==> src/rtl/instruction_fetch_unit_pkg.sv <==
// Shared types and helpers for the instruction fetch unit.
package instruction_fetch_unit_pkg;

    localparam int ADDR_W  = 32;
    localparam int INSTR_W = 32;

    localparam logic [INSTR_W-1:0] NOP_WORD = 32'h0000_0000;

    // Fetch sequencer: one boot cycle, normal running, sticky trap.
    typedef enum logic [1:0] {
        BOOT  = 2'd0,
        RUN   = 2'd1,
        FAULT = 2'd2
    } fetch_state_t;

    // A fetch is legal when it is word aligned and the whole word lies inside memory.
    function automatic logic is_legal_fetch(
        input logic [ADDR_W-1:0] addr,
        input logic [ADDR_W-1:0] size
    );
        return (addr[1:0] == 2'b00) && (addr <= size - ADDR_W'(4));
    endfunction

endpackage

==> src/rtl/instruction_fetch_unit_if_id_reg.sv <==
// IF/ID pipeline holding register with load, hold and clear controls.
// clear takes priority over load; with neither asserted the contents hold.
// clear squashes the instruction and its valid bit but keeps the last pc4.
module if_id_reg #(
    parameter int ADDR_W = 32
) (
    input  logic              clk,
    input  logic              rst_n,
    input  logic              load,
    input  logic              clear,
    input  logic [31:0]       instr_in,
    input  logic [ADDR_W-1:0] pc4_in,
    output logic [31:0]       instr,
    output logic [ADDR_W-1:0] pc4,
    output logic              valid
);
    import instruction_fetch_unit_pkg::*;

    // Capture, squash or hold the fetched word and its return address.
    always_ff @(posedge clk) begin
        if (!rst_n) begin
            instr <= NOP_WORD;
            pc4   <= '0;
            valid <= 1'b0;
        end else if (clear) begin
            instr <= NOP_WORD;
            valid <= 1'b0;
        end else if (load) begin
            instr <= instr_in;
            pc4   <= pc4_in;
            valid <= 1'b1;
        end
    end

endmodule

==> src/rtl/instruction_fetch_unit.sv <==
// IF stage: owns the PC, drives the instruction memory address, fills the
// IF/ID register, honours stalls and redirects, and traps illegal fetches.
module instruction_fetch_unit #(
    parameter int                ADDR_W     = 32,
    parameter logic [ADDR_W-1:0] RESET_PC   = 100,
    parameter int                IMEM_BYTES = 16384
) (
    input  logic              clk,
    input  logic              rst_n,
    input  logic              stall,
    input  logic              redirect,
    input  logic [ADDR_W-1:0] redirect_pc,
    output logic [ADDR_W-1:0] imem_addr,
    input  logic [31:0]       imem_instr,
    output logic [31:0]       if_id_instr,
    output logic [ADDR_W-1:0] if_id_pc4,
    output logic              if_id_valid,
    output logic              fault,
    output logic [ADDR_W-1:0] fault_pc
);
    import instruction_fetch_unit_pkg::*;

    localparam logic [ADDR_W-1:0] MEM_SIZE = ADDR_W'(IMEM_BYTES);

    fetch_state_t      state, state_next;
    logic [ADDR_W-1:0] pc, pc_next;
    logic [ADDR_W-1:0] pc_plus4;
    logic              fault_next;
    logic [ADDR_W-1:0] fault_pc_next;
    logic              id_load;
    logic              id_clear;

    // The fetch address comes straight from the PC register, so redirect and
    // stall never reach imem_addr combinationally.
    assign imem_addr = pc;
    assign pc_plus4  = pc + ADDR_W'(4);

    // Next-state, next-PC, fault and IF/ID control decode.
    always_comb begin
        // NOTE: every output gets a default before the case so no path can leave it unassigned and infer a latch.
        state_next    = state;
        pc_next       = pc;
        fault_next    = fault;
        fault_pc_next = fault_pc;
        id_load       = 1'b0;
        id_clear      = 1'b0;

        unique case (state)
            BOOT: begin
                state_next = RUN;
            end

            RUN: begin
                if (redirect) begin
                    // Redirect outranks stall and squashes the wrong-path fetch.
                    id_clear = 1'b1;
                    if (is_legal_fetch(redirect_pc, MEM_SIZE)) begin
                        pc_next = redirect_pc;
                    end else begin
                        fault_next    = 1'b1;
                        fault_pc_next = redirect_pc;
                        state_next    = FAULT;
                    end
                end else if (!stall) begin
                    id_load = 1'b1;
                    if (is_legal_fetch(pc_plus4, MEM_SIZE)) begin
                        pc_next = pc_plus4;
                    end else begin
                        // Top of memory: the last word is still delivered, then trap.
                        fault_next    = 1'b1;
                        fault_pc_next = pc_plus4;
                        state_next    = FAULT;
                    end
                end
            end

            FAULT: begin
                // Frozen until reset; keep IF/ID empty.
                id_clear = 1'b1;
            end

            default: begin
                state_next = FAULT;
                id_clear   = 1'b1;
            end
        endcase
    end

    // State, PC and fault registers with synchronous active-low reset.
    always_ff @(posedge clk) begin
        // NOTE: registers use non-blocking assignments so every flop samples pre-edge values.
        if (!rst_n) begin
            state    <= BOOT;
            pc       <= RESET_PC;
            fault    <= 1'b0;
            fault_pc <= '0;
        end else begin
            state    <= state_next;
            pc       <= pc_next;
            fault    <= fault_next;
            fault_pc <= fault_pc_next;
        end
    end

    if_id_reg #(
        .ADDR_W (ADDR_W)
    ) u_if_id_reg (
        .clk      (clk),
        .rst_n    (rst_n),
        .load     (id_load),
        .clear    (id_clear),
        .instr_in (imem_instr),
        .pc4_in   (pc_plus4),
        .instr    (if_id_instr),
        .pc4      (if_id_pc4),
        .valid    (if_id_valid)
    );

endmodule

==> config.mk <==
export PLATFORM = ihp-sg13g2
export DESIGN_NAME = instruction_fetch_unit
export DESIGN_NICKNAME = d
export VERILOG_FILES = /design/src/rtl/instruction_fetch_unit_pkg.sv /design/src/rtl/instruction_fetch_unit_if_id_reg.sv /design/src/rtl/instruction_fetch_unit.sv
export SDC_FILE = /design/constraint.sdc
export NUM_CORES = 1
export LEC_CHECK = 0
export ABC_AREA = 1
export ABC_CLOCK_PERIOD_IN_PS = 3000
export BUFFER_PORTS_ARGS = -buffer_cell sg13g2_buf_2
export CAP_MARGIN = 25
export CORE_UTILIZATION = 30
export CTS_CLUSTER_DIAMETER = 120
export DETAILED_ROUTE_END_ITERATION = 7
export SKIP_LAST_GASP = 1
export SLEW_MARGIN = 25
export SYNTH_ARGS = -nofsm -noshare
export SYNTH_HDL_FRONTEND = slang
export SYNTH_SLANG_ARGS = --single-unit
==> constraint.sdc <==
create_clock -name clk -period 3 [get_ports clk]
set_clock_uncertainty 0.2 [all_clocks]
set_input_delay 0.3 -clock clk [delete_from_list [all_inputs] [get_ports clk]]
set_output_delay 0.3 -clock clk [all_outputs]
set_load 0.02 [all_outputs]
==> summary.txt, run 1 <==
Clock network
  – H-tree depth: 5
  – CTS root buffer: buf_8
  – Worst-Skew Late Latency: 0.37 ns
  – CTS Sinks: 132
  – Bufs on Longest Clock Path: 3
  – CTS buffer count: 49
  – CTS tree: done
  – Clock slew seen by the registers of the worst setup and hold paths: 0.02 ns

Floorplanning
  – Core area: 39100 um2
  – Cell row count: 52
  – Ports: 198
  – Initial Util: 30.5%
  – Die area: 54800 um2
  – Tap Cells: 0
  – Die X: 234 um
  – Die Y-Extent: 234 um

Drt
  – Via/cell ratio: 5.18
  – Routed wire length: 32500 um
  – DR vias: 6599
  – DRC errors left: 0
  – Final ANT Viol Nets: 0
  – Routed WL per cell: 25.5 um
  – DRT Pass-1 Iters: 4
  – DRT iter0 DRCs: 316

Finish
  – Diode count: 0
  – Fillers: 2337
  – Final net count: 1338
  – Fin area: 17700 um2
  – Share of cells above drive strength 1: 24.6%
  – Area Growth Syn to Fin: 48.8%

Yosys
  – Simple-Gate Fraction of Synth Area: 23.1%
  – Cell Area, Synth: 11900 um2
  – Cell variety after synth: 25
  – Post-synthesis mux area share: 0%
  – Compound-cell area share of the yosys netlist: 12.5%
  – Cells after Synth: 771
  – Number of synthesized register bits: 132
  – Syn_area_per_cell: 15.4 um2
  – Seq/Total Area, Yosys: 54.3%
  – Synthesis Warnings: 1
  – Largest family of logic cells by synthesized area: simple AND/OR/NAND/NOR gates
  – Post-synthesis xor/xnor area fraction: 2.07%

Setup path
  – WP data arrival: 3.21 ns
  – Critical Path RT: 3.04 ns
  – Critical Path End Type: flop
  – Critical-path top delay cell: dfrbpq_2
  – CP cell instances: nand2_2, nor3_2, nand4_1, nor3_2, nand4_1, nor3_2, buf_1, nand4_1, nor3_2, nand4_1, nor3_2, nand3_1, nor3_2, buf_2, nand3_1, nand2_2, nand3_1, buf_2, buf_8, buf_8, nand4_1, nand2_1, nor2_1
  – Setup CP Type: flop to flop
  – CP top delay family: simple AND/OR/NAND/NOR gates
  – Worst setup path start: imem_addr[3]$_SDFFE_PN0P_
  – Element type at the critical path start: flop
  – Most used cell, CP: nor3_2
  – WP buf/inv: 5
  – CP max FO: 7
  – CP max stage delay: 0.19 ns
  – Crit Reg-Reg Startpoint: imem_addr[3]$_SDFFE_PN0P_

Global routing
  – Metal2 GRT Util: 18.4%
  – Gr usage total: 7.77%
  – Vias in the first global route: 6790
  – First-pass GRT wire length: 48000 um
  – Most used routing layer: Metal2
  – Antenna violations before repair: 0
  – Pin count of the biggest net entering global routing: 17
  – Overflow after GRT: 0
  – Metal4 Use GR: 0.0556%
  – Metal3 Track Usage GR: 13.1%

Place
  – Port Buffers: 197
  – DP HPWL: 25200 um
  – Area after DPL: 14900 um2
  – Routability cong.: 0.575

STA
  – Worst-Margin Slew: 0.416 ns
  – # setup viols final: 67
  – Max-fanout violation count: 1
  – Post-route clock period utilization: 106%
  – Final worst slack: -0.171 ns
  – Final hold violations: 0
  – Crit path time final: 3.17 ns
  – RSZ-0062 raised after global routing: yes
  – FMAX: 315 MHz
  – Fin. max-slew vios: 0
  – Relative slew margins: 83.4%

Power and ir drop
  – VDD IR max: 4790 uV
  – Total power: 5260 uW
  – Pwr dens: 297 nW/um2
  – Leakage: 1.45 uW

Run
  – Max Cap Viol: 0

Outcome
  – Failing checks: max-fanout violations, negative setup slack
  – Status: finished with violations

Worst hold path
  – Hold Startpoint: stall
  – Hold Path Class: input port to flop
==> path summary, 6_finish.rpt <==
path	endpoint	slack, ns	cells past startpoint
min	state[1]$_SDFFE_PN0P_	0.02	4
max	fault_pc[11]$_SDFFE_PN0P_	-0.17	23
max reg2reg	fault_pc[11]$_SDFFE_PN0P_	-0.17	23
min reg2reg	u_if_id_reg.pc4[3]$_SDFFE_PN0P_	0.09	2
==> area by class of cell <==
class | instances | area (um2) | area share, %
Sequential cell | 132 | 6470 | 36.5
Multi-Input combinational cell | 499 | 4590 | 25.9
Timing Repair Buffer | 374 | 3700 | 20.9
Clock buffer | 50 | 1510 | 8.53
Tie cell | 132 | 958 | 5.41
Inverter | 82 | 455 | 2.57
Clock inverter | 4 | 21.8 | 0.123
==> synth_stat cells, drive strengths merged <==
master / n / area (um2)
nand3: 27 / 245
buf: 57 / 499
nor2: 79 / 573
xor2: 1 / 14.5
a21oi: 70 / 635
a21o: 2 / 25.4
and3: 5 / 63.5
and2: 2 / 18.1
nand2: 109 / 802
nand4: 42 / 457
nand2b: 11 / 99.8
inv: 82 / 452
xnor2: 16 / 232
o21ai: 91 / 826
tiehi: 1 / 7.26
nor3: 28 / 334
nor2b: 12 / 109
nor4: 4 / 43.5
dfrbpq: 132 / 6470
==> layout by cell type (no fill, tap or decap), types with 2 or more instances in the layout <==
master           n
buf_8           46
dlygate4sd3_1   34
buf_16          18
inv_1           83
nand2_2         11
nor3_1           8
dfrbpq_1       129
nor3_2          20
and2_1           2
nor2_1          76
and3_1           5
tiehi          132
dfrbpq_2         3
xnor2_1         16
o21ai_1         91
nor4_1           4
buf_4            3
nand2b_1        11
nand2_1         98
nand3_1         27
buf_1          119
a21o_1           2
nor2_2           3
buf_2          204
nor2b_2          2
inv_2            2
nand4_1         42
nor2b_1         10
a21oi_1         70
==> report_power, final <==
group / internal, uW / total (uW) / switching [uW]
combinational: 201 / 478 / 277
sequential: 2490 / 2530 / 32.7
clock: 1590 / 2250 / 667
total: 4280 / 5260 / 977
==> through the flow <==
| stage | util (%) | cells | setup WS, ns | setup TNS (ns) | hold slack [ns] |
|---|---|---|---|---|---|
| final | 45.3 | 1273 | -0.171 | -8.98 | 0.0217 |
| after global routing | 45.3 | 1273 | -0.409 | -24.91 | 0.0261 |
| after CTS | 44.3 | 1266 | -0.0371 | -0.271 | 0.00365 |
| after detailed placement | 38.2 | 1146 | -0.109 | -1.94 | 0.0780 |
| after global placement | 38.2 | 1146 | -0.00755 | -0.0163 | 0.0746 |
| after floorplan | - | 902 | 0.00838 | 0 | 0.0770 |
==> sequential cells by signal, summed over array words and instances, names as in the netlist <==
name / flops
u_if_id_reg.valid: 1
state: 2
u_if_id_reg.pc4: 32
imem_addr: 32
fault: 1
u_if_id_reg.instr: 32
fault_pc: 32
==> what timing repair did <==
item / CTS / global route
setup endpoints to repair: 47 / 67
gates resized for setup: 17 / 52
setup buffers: 34 / 12
hold endpoints to repair: 33 / 0
hold buffers: 34 / 0
pin swaps: 7 / 13
==> tightest hold or removal path: stages <==
cell and delay [ns]:
buf_2 0.06, a21oi_1 0.08, nand3_1 0.06, a21oi_1 0.05
==> cells by family after synthesis <==
family                    Yosys count
AOI/OAI and AO/OA                 163
xor gates and xnor gates           17
buffers and inverters             139
DFF                               132
other                               1
and+or+nand+nor                   319
==> metal layers <==
layer	routed length (um)	part of all wire (%)	vias to the layer above
Metal1	-	-	3525
Metal2	16400	51	2953
Metal3	15400	48	121
Metal4	625	1.9	0
Metal5	0	0	-
(Power assumes the default switching activity.)
==> run 2: changes to the inputs <==
- CORE_UTILIZATION: 30 -> 48
- PLACE_DENSITY: not set -> 0.78
==> run 2 against run 1 <==
Compared with the run above: clock power about the same; largest cell class unchanged; combinational power about the same; critical path type unchanged; hold slack better by 0.032 ns; wire length down 1.5%; the flow still finishes with violations (max-fanout violations, negative setup slack); critical path depth unchanged; sequential power about the same; register-to-register slack better by 0.12 ns; core utilization up 27 points; highest routed layer is now Metal5; count of clock-buffer cells in the layout unchanged; first-iteration DRC count up 55%; final area down 0.99%; critical endpoint is now imem_addr[4]$_SDFFE_PN0P_; sequential cell count unchanged.
==> summary.txt, run 2 (same netlist as run 1, synthesis figures left out) <==
STA
  – RSZ-0062 raised after global routing: yes
  – Fin. max-slew vios: 0
  – Final hold violations: 0
  – Relative slew margins: 89.5%
  – Crit path time final: 3.05 ns
  – Worst-Margin Slew: 0.264 ns
  – FMAX: 328 MHz
  – Final worst slack: -0.0527 ns
  – Worst hold slack: 0.0532 ns
  – Final TNS setup: -0.357 ns
  – Post-route clock period utilization: 102%
  – # setup viols final: 24
  – Max-fanout violation count: 1

Drt
  – DR vias: 6819
  – DRT Pass-1 Iters: 5
  – DRC errors left: 0
  – DRT Metal2 WL: 16400 um
  – Routed wire length: 32000 um
  – Routed WL per cell: 25.7 um
  – Via/cell ratio: 5.47
  – Routed length on Metal3: 13800 um
  – Final ANT Viol Nets: 0
  – DRT iter0 DRCs: 491
  – Metal4 wire len: 1770 um

Setup path
  – Element type at the critical path start: flop
  – CP top delay family: simple AND/OR/NAND/NOR gates
  – CP max FO: 8
  – R2r setup slk: -0.05 ns
  – RR Endpoint: imem_addr[4]$_SDFFE_PN0P_
  – WP data arrival: 3.09 ns
  – Critical Path End Type: flop
  – Setup CP Type: flop to flop
  – CP cell instances: inv_1, nor3_2, nand4_1, nor3_2, nand4_1, nor3_2, nand4_1, nor3_2, nand4_1, buf_1, buf_1, nand2_1, nand3_1, nor2_1, nand3_1, nor3_2, nand3_1, nand2_2, nand2_2, buf_8, buf_8, nand2_1, nor2b_1
  – Most used cell, CP: nor3_2
  – Critical-path top delay cell: dfrbpq_1
  – CP max stage delay: 0.20 ns
  – Reg2Reg Depth: 23
  – Critical Path RT: 3.04 ns
  – Crit Reg-Reg Startpoint: imem_addr[5]$_SDFFE_PN1P_
  – WP buf/inv: 5

Floorplanning
  – Die area: 37000 um2
  – Cell row count: 41
  – Tap Cells: 0
  – Initial Util: 48.9%
  – Ports: 198
  – Die Y-Extent: 192 um
  – Die X: 192 um
  – Core area: 24300 um2

Outcome
  – Status: finished with violations
  – Failing checks: max-fanout violations, negative setup slack

Worst hold path
  – Hold Path Class: input port to flop
  – Hold path endpoint: state[1]$_SDFFE_PN0P_
  – Worst Hold Depth: 4
  – Hold Startpoint: stall

Clock network
  – Worst-Skew Late Latency: 0.37 ns
  – CTS tree: done
  – Bufs on Longest Clock Path: 3
  – CTS Sinks: 132
  – CTS buffer count: 49
  – H-tree depth: 5
  – Clock slew seen by the registers of the worst setup and hold paths: 0.02 ns
  – CTS root buffer: buf_8

Power and ir drop
  – Leakage: 0.570 uW
  – VDD IR max: 4780 uV
  – Total power: 5250 uW
  – Pwr dens: 300 nW/um2

Finish
  – Util after Layout: 72.1%
  – Commonest non-fill, non-tap cell in the layout: buf_2
  – Area Growth Syn to Fin: 47.3%
  – Area occupied by multi-input gates: 4660 um2
  – Diode count: 0
  – Final net count: 1311
  – FF/Latch Area: 6470 um2
  – Fillers: 1064
  – Share of cells above drive strength 1: 26.2%
  – Most frequent cells in the layout: 205 x buf_2, 132 x tiehi, 129 x dfrbpq_1

Global routing
  – Pin count of the biggest net entering global routing: 17
  – Antenna violations before repair: 0
  – Overflow after GRT: 0
  – Gr usage total: 11.3%
  – Vias in the first global route: 6620
  – First-pass GRT wire length: 46900 um

Place
  – Routability cong.: 0.599
  – Port Buffers: 197
  – DP HPWL: 23000 um
  – Dpl ws: -0.0473 ns

Run
  – Max Cap Viol: 0
-- run 2: cell count changes in the layout (fill, tap and decap cells not counted), sizes merged --
cell,change
buf,-26
dlygate4sd3,-1
-- run 2: layout make-up --
cell class | count | area share [%]
Sequential cell | 132 | 36.9
Multi-Input combinational cell | 499 | 26.6
Timing Repair Buffer | 347 | 19.7
Clock buffer | 50 | 8.62
Tie cell | 132 | 5.46
Inverter | 82 | 2.62
Clock inverter | 4 | 0.124
-- run 2: metrics by stage --
| stage | instance area, um2 | std cells |
|---|---|---|
| after floorplan | 12900 | 902 |
| after global placement | 14900 | 1139 |
| after detailed placement | 14900 | 1139 |
| after CTS | 17100 | 1238 |
| after global routing | 17500 | 1246 |
| final | 17500 | 1246 |
-- run 2: worst max path at each step --
stage	cells past startpoint	from	to	slack, ns
4_1_cts	25	imem_addr[2]$_SDFFE_PN1P_	imem_addr[11]$_SDFFE_PN0P_	0.001
5_1_grt	26	imem_addr[3]$_SDFFE_PN0P_	imem_addr[4]$_SDFFE_PN0P_	-0.36
6_report	23	imem_addr[5]$_SDFFE_PN1P_	imem_addr[4]$_SDFFE_PN0P_	-0.05
3_3_place_gp	25	imem_addr[3]$_SDFFE_PN0P_	imem_addr[9]$_SDFFE_PN0P_	0.02
2_1_floorplan	21	imem_addr[3]$_SDFFE_PN0P_	imem_addr[10]$_SDFFE_PN0P_	0.008
3_5_place_dp	21	imem_addr[5]$_SDFFE_PN1P_	fault_pc[27]$_SDFFE_PN0P_	-0.05
-- run 2: repair_timing --
item	4_1_cts	5_1_grt
hold buffers	33	0
resized for setup	19	60
setup buffers	12	9
pin swaps	5	5
setup endpoints to repair	59	67
hold endpoints to repair	35	0
-- run 2: worst min-delay path, delay by kind of cell --
kind	cells	cell delay (ns)
AOI/OAI and AO/OA	2	0.14
buffers and inverters	1	0.07
and+or+nand+nor	1	0.06
-- run 2: report_power, final --
group	internal, uW	switching, uW
combinational	197	279
sequential	2490	33.9
clock	1590	662
total	4280	975
-- run 2: routing by layer --
layer,up-vias,global-route usage (%),part of all wire (%)
Metal1,3483,-,-
Metal2,3057,29.0,51
Metal3,277,17.1,43
Metal4,2,0.542,5.5
Metal5,-,0,0.14
